==> config.mk <==
export PLATFORM = ihp-sg13g2
export DESIGN_NAME = mac_decap
export DESIGN_NICKNAME = d
export VERILOG_FILES = /design/src/rtl/mac_pkg.sv /design/src/rtl/mac_crc32_d8.sv /design/src/rtl/mac_decap.sv
export SDC_FILE = /design/constraint.sdc
export NUM_CORES = 1
export LEC_CHECK = 0
export BUFFER_PORTS_ARGS = -buffer_cell sg13g2_buf_2
export CAP_MARGIN = 10
export CORE_UTILIZATION = 25
export CTS_CLUSTER_SIZE = 5
export DETAILED_ROUTE_END_ITERATION = 8
export GPL_TIMING_DRIVEN = 0
export HOLD_SLACK_MARGIN = 0.06
export PLACE_DENSITY = 0.44
export SYNTH_ARGS = -nofsm -noshare
export SYNTH_HDL_FRONTEND = slang
export SYNTH_SLANG_ARGS = --single-unit
==> constraint.sdc <==
create_clock -name clk -period 2.75 [get_ports clk]
set_input_delay 0.55 -clock clk [delete_from_list [all_inputs] [get_ports clk]]
set_output_delay 0.55 -clock clk [all_outputs]
set_load 0.01 [all_outputs]
==> src/rtl/mac_pkg.sv <==
// Shared constants and types for the MAC receive/transmit paths.
package mac_pkg;

    localparam logic [7:0]  PREAMBLE_DATA  = 8'h55;
    localparam logic [7:0]  SFD_DATA       = 8'hD5;
    localparam logic [31:0] CRC_INIT       = 32'hFFFF_FFFF;
    localparam logic [31:0] CRC_RESIDUE    = 32'hDEBB_20E3;
    localparam logic [31:0] CRC_POLY       = 32'hEDB8_8320;
    localparam logic [47:0] BROADCAST_ADDR = 48'hFFFF_FFFF_FFFF;
    localparam int          LEN_W          = 11;
    localparam int          DLY_DEPTH      = 5;

    typedef enum logic [1:0] {
        IDLE,
        PREAMBLE,
        DATA,
        DROP
    } rx_state_t;

endpackage

==> src/rtl/mac_crc32_d8.sv <==
// Byte-wide Ethernet CRC-32 update (reflected, LSB first), shared by RX and TX.
module mac_crc32_d8
    import mac_pkg::*;
(
    input  logic [31:0] crc_in,
    input  logic [7:0]  data,
    output logic [31:0] crc_out
);

    always_comb begin
        crc_out = crc_in;
        for (int i = 0; i < 8; i++) begin
            crc_out = (crc_out >> 1) ^ ((crc_out[0] ^ data[i]) ? CRC_POLY : 32'h0);
        end
    end

endmodule

==> src/rtl/mac_decap.sv <==
// GMII receive decapsulator: strips preamble/SFD/FCS, checks CRC/length/errors, filters DA.
//   state    | meaning
//   IDLE     | waiting for rxdv
//   PREAMBLE | receiving 0x55 bytes, waiting for SFD
//   DATA     | frame bytes DA..FCS, delay line feeding output
//   DROP     | discarding until rxdv drops
module mac_decap
    import mac_pkg::*;
#(
    parameter int MIN_FRAME_LENGTH = 64,
    parameter int MAX_FRAME_LENGTH = 1518
) (
    input  logic        clk,
    input  logic        reset,
    input  logic        rx_ce,
    input  logic [7:0]  gmii_rxd,
    input  logic        gmii_rxdv,
    input  logic        gmii_rxer,
    input  logic [47:0] mac_address,
    input  logic        promiscuous,
    output logic [7:0]  m_tdata,
    output logic        m_tvalid,
    output logic        m_tlast,
    output logic        m_tuser,
    output logic        frame_good,
    output logic        frame_bad,
    output logic        frame_dropped
);

    localparam logic [LEN_W-1:0] LEN_MAX = '1;
    localparam logic [LEN_W-1:0] LEN_MIN_FRAME = LEN_W'(MIN_FRAME_LENGTH);
    localparam logic [LEN_W-1:0] LEN_MAX_FRAME = LEN_W'(MAX_FRAME_LENGTH);

    rx_state_t                       state, state_next;
    logic [LEN_W-1:0]                len;
    logic [DLY_DEPTH-1:0][7:0]       dly;
    logic [31:0]                     crc, crc_next;
    logic                            rxer_seen;
    logic                            addr_ok;
    logic                            addr_pass;
    logic                            deliver;
    logic                            frame_is_bad;
    logic [47:0]                     da;

    mac_crc32_d8 u_crc (
        .crc_in  (crc),
        .data    (gmii_rxd),
        .crc_out (crc_next)
    );

    always_ff @(posedge clk) begin
        if (reset) state <= IDLE;
        else       state <= state_next;
    end

    always_comb begin
        state_next = state;
        if (rx_ce) begin
            case (state)
                IDLE: begin
                    if (gmii_rxdv) begin
                        if (gmii_rxd == PREAMBLE_DATA) state_next = PREAMBLE;
                        else if (gmii_rxd == SFD_DATA) state_next = DATA;
                        else                           state_next = DROP;
                    end
                end
                PREAMBLE: begin
                    if (!gmii_rxdv)                     state_next = IDLE;
                    else if (gmii_rxer)                 state_next = DROP;
                    else if (gmii_rxd == PREAMBLE_DATA) state_next = PREAMBLE;
                    else if (gmii_rxd == SFD_DATA)      state_next = DATA;
                    else                                state_next = DROP;
                end
                DATA:    if (!gmii_rxdv) state_next = IDLE;
                DROP:    if (!gmii_rxdv) state_next = IDLE;
                default: state_next = IDLE;
            endcase
        end
    end

    // DA is complete when byte 5 arrives: bytes 0..4 sit in the delay line, byte 0 oldest.
    always_comb begin
        da           = {dly, gmii_rxd};
        addr_pass    = (da == mac_address) || (da == BROADCAST_ADDR) || dly[4][0] || promiscuous;
        deliver      = (len == LEN_W'(5)) ? addr_pass : addr_ok;
        frame_is_bad = (crc != CRC_RESIDUE) || rxer_seen ||
                       (len < LEN_MIN_FRAME) || (len > LEN_MAX_FRAME);
    end

    always_ff @(posedge clk) begin
        if (reset) begin
            len           <= '0;
            dly           <= '0;
            crc           <= CRC_INIT;
            rxer_seen     <= 1'b0;
            addr_ok       <= 1'b0;
            m_tdata       <= '0;
            m_tvalid      <= 1'b0;
            m_tlast       <= 1'b0;
            m_tuser       <= 1'b0;
            frame_good    <= 1'b0;
            frame_bad     <= 1'b0;
            frame_dropped <= 1'b0;
        end else begin
            m_tvalid      <= 1'b0;
            m_tlast       <= 1'b0;
            m_tuser       <= 1'b0;
            frame_good    <= 1'b0;
            frame_bad     <= 1'b0;
            frame_dropped <= 1'b0;
            if (rx_ce) begin
                if (state != DATA && state_next == DATA) begin
                    len       <= '0;
                    crc       <= CRC_INIT;
                    rxer_seen <= 1'b0;
                    addr_ok   <= 1'b0;
                end else if (state == DATA && gmii_rxdv) begin
                    crc <= crc_next;
                    dly <= {dly[DLY_DEPTH-2:0], gmii_rxd};
                    if (len != LEN_MAX) len <= len + LEN_W'(1);
                    if (gmii_rxer) rxer_seen <= 1'b1;
                    if (len == LEN_W'(5)) addr_ok <= addr_pass;
                    if (len >= LEN_W'(5) && deliver) begin
                        m_tdata  <= dly[4];
                        m_tvalid <= 1'b1;
                    end
                end else if (state == DATA) begin
                    // rxdv dropped: the oldest held byte is the last non-FCS byte
                    if (len < LEN_W'(6) || !addr_ok) begin
                        frame_dropped <= 1'b1;
                    end else begin
                        m_tdata    <= dly[4];
                        m_tvalid   <= 1'b1;
                        m_tlast    <= 1'b1;
                        m_tuser    <= frame_is_bad;
                        frame_good <= !frame_is_bad;
                        frame_bad  <= frame_is_bad;
                    end
                end
            end
        end
    end

endmodule

Word level (Yosys, flattened, before mapping)
Cells that the tools add are included.

cells by class
  $add $sub $neg = 1
  $lt $le $gt $ge = 4
  equality and inequality tests = 14
  multiplexer cells = 36
  bitwise gates (word level) = 19
  reduce and logical (&&, ||, !) cells = 27

operators by type and width
  operator                                               number
  two-way mux 32 bit                                     10
  bitwise XOR 31 x 32 -> 32 bit                          8
  equality test 48 bit                                   1
  equality test 48 bit (second input constant)           1
  two-way mux 11 bit                                     3
  two-way mux 8 bit                                      4
  != test 32 bit (second input constant)                 1
  two-way mux 1 bit                                      12
  two-way mux 2 bit                                      6
  adder 11 x 1 -> 11 bit (second input constant)         1
  equality test 11 x 3 -> 1 bit (second input constant)  1
  >= comparator 11 x 3 -> 1 bit (second input constant)  1
  > comparator 11 bit (second input constant)            1
  < comparator 11 x 3 -> 1 bit (second input constant)   1
  < comparator 11 x 7 -> 1 bit (second input constant)   1
  != test 11 bit (second input constant)                 1
  AND reduction 3 bit                                    3
  equality test 8 x 7 -> 1 bit (second input constant)   1
  equality test 8 bit (second input constant)            1
  nonzero test 2 bit                                     4
  bitwise XOR 1 bit                                      8
  logical OR 1 bit                                       7
  equality test 2 bit (second input constant)            3
  case mux 2 bit (3 select lines)                        1
  14 further kinds                                       20

word-level totals
  register bits after elaboration = 100
  input port bits = 62
  output and inout port bits = 14
  word-level logic and storage cells = 117

Logic depth before layout (Yosys ltp)
Gate-level depths: netlist of run 1.

  depth in word-level cells = 26
  mapped depth = 9
  depth with buffers taken out = 6

Modules after synthesis
A second synthesis of run 1 with hierarchy kept.

second synthesis, totals
  cells, all modules = 651
  area total of the unflattened synthesis = 10449.1 µm²

by module, submodules not included
  module        times used  cells an instance  area each (µm²)  seq. area each (µm²)
  mac_decap     1           578                9398.6           4898.9
  mac_crc32_d8  1           73                 1050.5           0.0

Worst setup path before layout of run 1
No wires, ideal clock.

  path type = input to register
  from = input gmii_rxd[4]
  to = register len[2]
  library setup time = 0.125 ns
  data arrival time = 1.667 ns
  data required time = 2.625 ns
  slack = 0.957 ns
  stages = 9
  path buffers = 3
  path through = nor2b_1 -> nand4_1 -> or4_1 -> buf_1 -> a21o_1 -> buf_1 -> buf_2 -> nor4_1 -> nor3_1

between the ends
  cells in the longest elaborated chain, start to end = 11
  elaborated cells on any way between the ends = 15
  those cells by class = 3 x eq/ne; 8 x mux; 4 x reduce/logical

RTL lines
  element                               RTL line                          source
  from (decl)                           mac_decap.sv:16                   input logic [7:0] gmii_rxd,
  equality test 8 bit                   mac_decap.sv:63, mac_decap.sv:71
  two-way mux 1 bit                     mac_decap.sv:63, mac_decap.sv:71
  two-way mux 2 bit (*)                 mac_decap.sv:70                   else if (gmii_rxd == PREAMBLE_DATA) state_next = PREAMBLE;
  two-way mux 2 bit                     mac_decap.sv:69                   else if (gmii_rxer) state_next = DROP;
  two-way mux 2 bit                     mac_decap.sv:68                   if (!gmii_rxdv) state_next = IDLE;
  case mux 2 bit (3 select lines) (*)   mac_decap.sv:59                   case (state)
  two-way mux 2 bit (*)                 mac_decap.sv:58                   if (rx_ce) begin
  equality test 2 bit (*)               mac_decap.sv:112                  if (state != DATA && state_next == DATA) begin
  logical AND 1 bit (*)                 mac_decap.sv:112
  nonzero test 2 bit (no source line)   -
  AND reduction 3 bit (no source line)  -
  to (signal assigned)                  mac_decap.sv:120                  if (len != LEN_MAX) len <= len + LEN_W'(1);
  to (decl)                             mac_decap.sv:35                   logic [LEN_W-1:0] len;

Every way passes the cells marked *; elsewhere a longest branch is shown, timed or not.
A chain may end at the register's enable or synchronous reset.

Final worst setup path of run 1
  from = input gmii_rxd[4]
  to = register crc[24]

between the ends
  cells in the longest elaborated chain, start to end = 11
  elaborated cells on any way between the ends = 21
  those cells by class = 3 x eq/ne; 10 x mux; 5 x bitwise; 3 x reduce/logical

RTL lines
  element                               RTL line                          source
  equality test 8 bit                   mac_decap.sv:63, mac_decap.sv:71
  two-way mux 1 bit                     mac_decap.sv:63, mac_decap.sv:71
  two-way mux 2 bit                     mac_decap.sv:70
  two-way mux 2 bit                     mac_decap.sv:69
  two-way mux 2 bit                     mac_decap.sv:68
  case mux 2 bit (3 select lines)       mac_decap.sv:59
  two-way mux 2 bit                     mac_decap.sv:58
  equality test 2 bit                   mac_decap.sv:112
  logical AND 1 bit                     mac_decap.sv:112
  nonzero test 2 bit (no source line)   -
  AND reduction 2 bit (no source line)  -
  to (signal assigned)                  mac_decap.sv:118                  crc <= crc_next;
  to (decl)                             mac_decap.sv:37                   logic [31:0] crc, crc_next;

Several ways; a longest one is shown, not always the timed one. The select of a mux whose other input is x is not followed.

==> metrics, run 1 <==
status=finished with violations; violated checks=max-fanout violations; GRT overflow=0; Most Frequent Cell on Critical Path=xnor2_1; switching power=0.6590 mW; sum of negative setup slack=0 ns; proportion of synthesized chip area in sequential cells=0.4806; proportion of layout cells with a drive suffix above 1=0.1154; netlist area before placement=10190 µm²; combinational fraction of design power=0.091; final clock skew=0.007603 ns; FMAX=497.2 MHz; Fill cells=2721; worst path buffer plus inverter count=1; clock transition at the register clock pins on the worst setup and hold paths after CTS=0.03 ns; Reg area=4899 µm²; post-route standard cell area excluding fillers=12610 µm²; max-fanout violation count=1; synth top area cells=dfrbpq_1 48%, xnor2_1 9.0%, xor2_1 8.3%; most crowded layer after global routing=Metal2; Multi-input gate area=4852 µm²; number of warnings printed during yosys synthesis=1; final routed wire length divided by cell count=28.50 µm; Metal4 usage in global routing=0; Starting Density=0.2524; data arrival at the endpoint of the critical path=2.18 ns; most common library cells after synthesis=100 x dfrbpq_1, 98 x nand2_1, 63 x xnor2_1; Longest Clk Path Bufs=2; standard cell with the maximum stage delay on the critical path=xnor2_1; Placed Cells incl. Taps=820; number of iterations in the first detailed-routing pass=4; number of nets in the layout=901; final hold violation count=0; violation count after the first detailed-route iteration=137; total number of placement rows=53; compound-cell area share of the yosys netlist=0.1034; most frequent cell after synthesis=dfrbpq_1; Power Density=287.3 nW/µm²; Final Core Density=0.3122; IO Count=76; Global Route Usage Sum=0.05895; CTS tree=done; number of setup violations in the final report=0; Min Clock Period, post-route=2.011 ns; placed cell area=11800 µm²; pre-CTS setup slack=0.3910 ns; non-filler cells in the finished layout=849; final WL=24.20 mm; maximum number of pins on one net before global-route repair=17; startpoint class of the critical path=primary input; floorplan die width=236.9 µm; number of I/O port buffers=75; endpoint kind of the worst setup timing path=flip-flop; post-DP HPWL=19.69 mm; Well-Tap Cells=0; chain of cells forming the critical path=buf_2, xnor2_1, xnor2_1, xnor2_1, xor2_1, xor2_1, o21ai_1; number of buffers added for setup after CTS=0; RePlAce Congestion=0.4463; global-route wire length before repair=35.95 mm; worst hold slack=0.2910 ns; CTS H-tree depth=4; global routing Metal2 resource utilization=0.1378; number of antenna-violating nets in the routed design=0; maximum VDD drop=2595 µV; Root Buffer Master=buf_8; number of antenna violations at the first check in global routing=0; number of buffers created by CTS=17; Final Cycle Share=0.7313; Hold Path Class=reg2reg; Total Die Area=56130 µm²; critical setup path kind=in2reg; Max-Slew Margin vs Limit=0.8115; count of distinct cell types in the synthesized netlist=29; simple-gate share of the synthesized area=0.1860; Std-Cell Core Area=40390 µm²; ratio of routed vias to standard cells=5.445; kind of cell with the highest combined delay on the critical path=XOR/XNOR gates; fraction of Metal3 tracks used by global routing=0.1012; count of antenna diodes in the layout=0; dominant cell type by area after synthesis=dfrbpq_1; synthesized area per cell=16.49 µm²; fraction of power spent switching nets=0.1819; total of cells resized after clock tree synthesis=0; sequential share of power=0.538; Max Cap Viol=0; mux contribution to synthesized area=0.01424; detailed-route via count=4623; synthesized instance count=618; cell-internal power=2.962 mW; fraction of post-synthesis cell area in the top cell type by area=0.4806; setup slack after layout=0.7388 ns; height of the chip=236.9 µm; total of flip-flops plus latches after synthesis=100; transition time at the pin with the least slew margin=0.4726 ns; RSZ-0062 raised after global routing=false; count of hold-fix buffers inserted at cts=0; crit path max fanout=6; CP max stage delay=0.48 ns; CP Data Required Time=2.92 ns; total power after layout=3.622 mW; fin. max-slew vios=0; Layout Area Growth over Synthesis=23.71%; Static Leakage=1784 nW; count of clock tree sinks=100; Top FF cell, synth=dfrbpq_1; dominant combinational cell family by area after synthesis=simple AND/OR/NAND/NOR gates; xor-xnor portion of the synthesized cell area=0.1723; insertion delay of the later-clocked pin in the worst-skew pair=0.30 ns; clock share of power=0.371; via count of the first global-routing pass=5016; number of DRC violations after detailed routing=0
[cell type report]
type	count	area share
flip-flops and latches	100	0.3885
multi-input cells	451	0.3847
repair buffers	103	0.07007
clock buffers	17	0.05942
tie cells	100	0.05755
plain buffers	38	0.02245
inverters	28	0.01209
clock inverters	12	0.005180
[flip-flops by register name, indices dropped and copies added (netlist names)]
register,cells
len,11
crc,32
frame_good,1
frame_bad,1
rxer_seen,1
m_tlast,1
frame_dropped,1
m_tvalid,1
state,2
m_tdata,8
addr_ok,1
da,40
[logic make-up (layout without fill, tap and decap cells)]
family,Yosys count,count (layout)
AO/OA/AOI/OAI,101,101
other,1,100
buffers and inverters,66,198
multiplexers,8,8
AND/OR/NAND/NOR,221,221
XOR/XNOR,121,121
flip-flops,100,100
[power by group through the flow]
stage	registers [mW]	logic, mW	clock network, mW
after global placement	1.97	0.325	0
after CTS	1.95	0.331	1.37
final	1.95	0.329	1.34
after floorplan	1.96	0.223	0
after global routing	1.95	0.364	1.43
after detailed placement	1.97	0.328	0
[tightest hold or removal path: stages, from the launching register on]
cell and delay, ns:
dfrbpq_1 0.18, a21oi_1 0.05, nor2_1 0.03
[placed cells by master, fill, tap and decap left out, types with 25 or more instances in the layout]
cell,Yosys,layout
buf_1,34,62
inv_1,28,40
nand2_1,98,98
nor2_1,25,25
buf_2,4,79
xor2_1,58,58
dfrbpq_1,100,100
xnor2_1,63,63
tiehi,1,100
a21oi_1,54,54
[layer usage]
metal | vias up | wire length (µm)
Metal1 | 2516 | -
Metal2 | 2070 | 12750
Metal3 | 37 | 11260
Metal4 | 0 | 176
Metal5 | - | 0
[final timing paths]
| kind | startpoint | endpoint | slack [ns] | cells past startpoint |
|---|---|---|---|---|
| setup reg to reg | crc[4] | crc[24] | 0.90 | 6 |
| hold reg to reg | rxer_seen | rxer_seen | 0.29 | 2 |
| hold / removal | rxer_seen | rxer_seen | 0.29 | 2 |
| setup / recovery | gmii_rxd[4] | crc[24] | 0.74 | 7 |
No activity file was read; power rests on OpenSTA's default activity.
==> run 2: changes to the inputs <==
--- a/config.mk
+++ b/config.mk
@@ -12,7 +12,7 @@
 export DETAILED_ROUTE_END_ITERATION = 8
 export GPL_TIMING_DRIVEN = 0
 export HOLD_SLACK_MARGIN = 0.06
-export PLACE_DENSITY = 0.44
+export PLACE_DENSITY = 0.45
 export SYNTH_ARGS = -nofsm -noshare
 export SYNTH_HDL_FRONTEND = slang
 export SYNTH_SLANG_ARGS = --single-unit
==> constraint.sdc (replaced) <==
create_clock -name clk -period 1.81 [get_ports clk]
set_input_delay 0.362 -clock clk [delete_from_list [all_inputs] [get_ports clk]]
set_output_delay 0.362 -clock clk [all_outputs]
set_load 0.01 [all_outputs]
==> metrics, run 2 (same netlist as run 1, synthesis figures left out) <==
worst path buffer plus inverter count=6; maximum number of pins on one net before global-route repair=17; height of the chip=236.9 µm; IO Count=76; Metal4 wirelength from detailed routing=241 µm; final WL=24.13 mm; most used cells in the layout excluding fill and tap cells=100 x dfrbpq_1, 100 x tiehi, 98 x nand2_1, 83 x buf_2, 68 x buf_1; detailed-route via count=4654; post-route standard cell area excluding fillers=12710 µm²; endpoint kind of the worst setup timing path=flip-flop; number of DRC violations after detailed routing=0; CTS tree=done; FMAX=581.7 MHz; Global Route Usage Sum=0.05778; violated checks=max-fanout violations; Min Clock Period, post-route=1.719 ns; floorplan die width=236.9 µm; crit path max fanout=8; fin. max-slew vios=0; ratio of routed vias to standard cells=5.418; proportion of layout cells with a drive suffix above 1=0.1234; maximum VDD drop=17470 µV; Final Cycle Share=0.9498; CP max stage delay=0.24 ns; Multi-input gate area=4870 µm²; clock transition at the register clock pins on the worst setup and hold paths after CTS=0.03 ns; number of setup violations in the final report=0; Hold Path Class=in2reg; RePlAce Congestion=0.4499; Longest Clk Path Bufs=2; Power Density=434.4 nW/µm²; number of iterations in the first detailed-routing pass=4; number of antenna violations at the first check in global routing=0; count of hold-fix buffers inserted at cts=0; status=finished with violations; number of buffers created by CTS=17; Reg area=4899 µm²; number of nets in the layout=911; CTS H-tree depth=4; Root Buffer Master=buf_8; number of antenna-violating nets in the routed design=0; insertion delay of the later-clocked pin in the worst-skew pair=0.31 ns; post-DP HPWL=19.48 mm; transition time at the pin with the least slew margin=0.4308 ns; number of flip-flops in the largest register=40; startpoint class of the critical path=primary input; total number of placement rows=53; Final Core Density=0.3146; Total Die Area=56130 µm²; chain of cells forming the critical path=buf_2, nor2b_1, nand4_1, or4_1, buf_1, a21o_1, buf_1, buf_2, buf_1, a221oi_1, inv_1; Static Leakage=1772 nW; CP Data Required Time=2.00 ns; global-route wire length before repair=35.27 mm; final clock skew=0.009498 ns; Metal2 wire length=12.78 mm; GRT overflow=0; standard cell with the maximum stage delay on the critical path=or4_1; final hold violation count=0; Layout Area Growth over Synthesis=24.67%; via count of the first global-routing pass=4835; Max-Slew Margin vs Limit=0.8282; max-fanout violation count=1; placed cell area=11800 µm²; data arrival at the endpoint of the critical path=1.91 ns; Well-Tap Cells=0; kind of cell with the highest combined delay on the critical path=buffers and inverters; count of antenna diodes in the layout=0; count of clock tree sinks=100; Starting Density=0.2524; Max Cap Viol=0; Std-Cell Core Area=40390 µm²; critical setup path kind=in2reg; violation count after the first detailed-route iteration=130; Fill cells=2739; number of I/O port buffers=75; Placed Cells incl. Taps=820; final routed wire length divided by cell count=28.09 µm; Metal3 layer wire length in the routed design=11.11 mm; non-filler cells in the finished layout=859; Most Frequent Cell on Critical Path=buf_1
run 2: cell types whose count changed in the layout (fill, tap and decap cells not counted), sizes merged:
cell,previous run,this run
buf,158,168
run 2: through the flow:
| step | power [mW] | TNS [ns] | setup WS [ns] | hold WS, ns |
|---|---|---|---|---|
| after floorplan | 3.319 | 0 | 0.2051 | 0.2623 |
| after CTS | 5.571 | 0 | 0.0003721 | 0.2486 |
| after detailed placement | 3.488 | -11.55 | -0.3499 | 0.2853 |
| after global routing | 5.708 | -0.004472 | -0.002329 | 0.2423 |
| final | 5.520 | 0 | 0.09092 | 0.2725 |
| after global placement | 3.484 | -9.220 | -0.3735 | 0.2848 |
run 2: report_power, final:
part           switching [mW]  internal (mW)  total (mW)
combinational           0.290          0.224       0.513
sequential             0.0227           2.94        2.96
clock                   0.697           1.34        2.04
total                    1.01           4.51        5.52
run 2: worst paths after layout:
kind,start,to,slack [ns],depth (start not counted)
setup / recovery,gmii_rxd[4],crc[11],0.09,11
hold / removal,gmii_rxer,rxer_seen,0.27,3
setup reg to reg,crc[3],crc[22],0.15,6
hold reg to reg,rxer_seen,rxer_seen,0.31,2
run 2: cell type report:
class,instances,share of cell area
Buffer,37,0.02170
Clock buffer,17,0.05897
Clock inverter,12,0.005140
Inverter,28,0.01199
Multi-Input combinational cell,451,0.3832
Sequential cell,100,0.3855
Tie cell,100,0.05711
Timing Repair Buffer,114,0.07638
run 2: worst reg2reg max path, stage delays in order (launching register included):
cell and delay (ns):
dfrbpq_1 0.21, xnor2_1 0.34, xnor2_1 0.39, xnor2_1 0.31
xor2_1 0.16, nor2_1 0.05, a22oi_1 0.07
run 2: routing by layer:
layer / track usage / up-vias / share of wire
Metal3: 0.09835 / 38 / 0.46
Metal4: 0 / 0 / 0.010
Metal2: 0.1361 / 2073 / 0.53
Metal5: 0 / - / 0
Metal1: - / 2543 / -
run 2: what timing repair did:
item / CTS / global route
endpoints found under the hold margin: 0 / 0
gates resized for setup: 1 / 6
setup buffers: 5 / 6
pin swaps: 2 / 4
endpoints found under the setup margin: 4 / 44
==> run 3: changes to the inputs <==
--- a/config.mk
+++ b/config.mk
@@ -12,7 +12,7 @@
 export DETAILED_ROUTE_END_ITERATION = 8
 export GPL_TIMING_DRIVEN = 0
 export HOLD_SLACK_MARGIN = 0.06
-export PLACE_DENSITY = 0.45
+export PLACE_DENSITY_LB_ADDON = 0.08
 export SYNTH_ARGS = -nofsm -noshare
 export SYNTH_HDL_FRONTEND = slang
 export SYNTH_SLANG_ARGS = --single-unit
==> metrics, run 3 (same netlist as run 1, synthesis figures left out) <==
Final Cycle Share=0.9500; CTS tree=done; number of setup violations in the final report=0; number of iterations in the first detailed-routing pass=4; critical setup path kind=in2reg; GRT overflow=0; worst reg2reg path endpoint=len[3]; count of clock tree sinks=100; count of hold-fix buffers inserted at cts=0; number of DRC violations after detailed routing=0; crit path max fanout=8; maximum VDD drop=5295 µV; Global Route Usage Sum=0.06158; data arrival at the endpoint of the critical path=1.91 ns; CTS H-tree depth=4; height of the chip=236.9 µm; clock transition at the register clock pins on the worst setup and hold paths after CTS=0.03 ns; global-route wire length before repair=37.79 mm; number of flip-flops in the largest register=40; ratio of routed vias to standard cells=5.483; chain of cells forming the critical path=buf_2, nor2b_1, nand4_1, or4_1, buf_1, a21o_1, buf_1, buf_2, buf_1, a221oi_1, inv_1; hold path startpoint=gmii_rxer; number of nets in the layout=910; Starting Density=0.2524; IO Count=76; floorplan die width=236.9 µm; reg2reg start=len[2]; proportion of layout cells with a drive suffix above 1=0.1247; Std-Cell Core Area=40390 µm²; Well-Tap Cells=0; standard cell with the maximum stage delay on the critical path=or4_1; Metal4 wirelength from detailed routing=307 µm; Total Die Area=56130 µm²; detailed-route via count=4704; final hold violation count=0; number of antenna violations at the first check in global routing=0; maximum number of pins on one net before global-route repair=17; final routed wire length divided by cell count=29.88 µm; CP Data Required Time=2.00 ns; fin. max-slew vios=0; status=finished with violations; violation count after the first detailed-route iteration=185; endpoint kind of the worst setup timing path=flip-flop; RePlAce Congestion=0.4511; startpoint class of the critical path=primary input; violated checks=max-fanout violations; non-filler cells in the finished layout=858; Power Density=437.7 nW/µm²; sum of negative setup slack=0 ns; Hold Path Class=in2reg; final WL=25.64 mm; Min Clock Period, post-route=1.720 ns; most used cells in the layout excluding fill and tap cells=100 x dfrbpq_1, 100 x tiehi, 98 x nand2_1, 85 x buf_2, 65 x buf_1; transition time at the pin with the least slew margin=0.4613 ns; Max Cap Viol=0; insertion delay of the later-clocked pin in the worst-skew pair=0.31 ns; number of antenna-violating nets in the routed design=0; Max-Slew Margin vs Limit=0.8160; Metal2 wire length=13.62 mm; Placed Cells incl. Taps=820; max-fanout violation count=1; Final Core Density=0.3145; total number of placement rows=53; Metal3 layer wire length in the routed design=11.71 mm; post-DP HPWL=20.68 mm; worst hold stages=3; Layout Area Growth over Synthesis=24.60%; hold path endpoint=rxer_seen; FMAX=581.6 MHz; Longest Clk Path Bufs=2; CP max stage delay=0.24 ns; number of I/O port buffers=75; count of antenna diodes in the layout=0; length in cells of the worst reg-to-reg path=9; Most Frequent Cell on Critical Path=buf_1; slack of the worst reg-to-reg path=0.15 ns; Root Buffer Master=buf_8; number of buffers created by CTS=17; Static Leakage=1771 nW; placed cell area=11800 µm²; final clock skew=0.01358 ns; via count of the first global-routing pass=5103; post-route standard cell area excluding fillers=12700 µm²
[run 3: cell types whose count changed in the layout (fill, tap and decap cells not counted)]
cell,before,now
buf_1,68,65
buf_2,83,85
nor2_1,23,24
nor2_2,2,1
[run 3: through the flow]
stage	hold WS, ns	setup slack [ns]	power [mW]
after floorplan	0.2623	0.2051	3.319
after global placement	0.2976	-0.4436	3.490
after detailed placement	0.2980	-0.3572	3.498
after CTS	0.2457	0.006168	5.613
after global routing	0.2410	-0.006393	5.770
final	0.2686	0.09048	5.560
[run 3: power breakdown]
part           internal [mW]  switching [mW]
Clock                   1.34           0.728
Combinational          0.225           0.298
Sequential              2.94          0.0228
Total                   4.51            1.05
[run 3: layout make-up]
type | instances | area (µm²)
buffer | 37 | 275.8
multi-input combinational | 451 | 4866
timing repair buffer | 113 | 967.1
clock inverter | 12 | 65.32
fill | 2756 | 27690
sequential | 100 | 4899
clock buffer | 17 | 749.3
inverter | 28 | 152.4
tie | 100 | 725.8
[run 3: repair_timing]
| item | CTS | global route |
|---|---|---|
| endpoints found under the setup margin | 19 | 35 |
| resized for setup | 2 | 5 |
| pin swaps | 2 | 5 |
| setup buffers | 3 | 7 |
[run 3: critical path, delay by kind of cell]
kind,cells,cell delay (ns)
AO/OA/AOI/OAI,2,0.32
buffers and inverters,6,0.66
AND/OR/NAND/NOR,3,0.56
[run 3: metal layers]
layer   up-vias  GRT usage  share of wire
Metal1     2536          -              -
Metal2     2129     0.1479           0.53
Metal3       37     0.1025           0.46
Metal4        2          0          0.012
Metal5        -          0        0.00016
[run 3: how the worst max path moves through the flow]
stage / startpoint / depth (start not counted) / slack, ns / endpoint
after floorplan: gmii_rxd[4] / 9 / 0.21 / len[2]
after global placement: gmii_rxd[4] / 7 / -0.44 / crc[24]
after detailed placement: gmii_rxd[3] / 9 / -0.36 / m_tdata[7]
after CTS: gmii_rxd[4] / 11 / 0.006 / crc[26]
after global routing: gmii_rxd[4] / 11 / -0.006 / crc[15]
final: gmii_rxd[4] / 11 / 0.09 / crc[15]
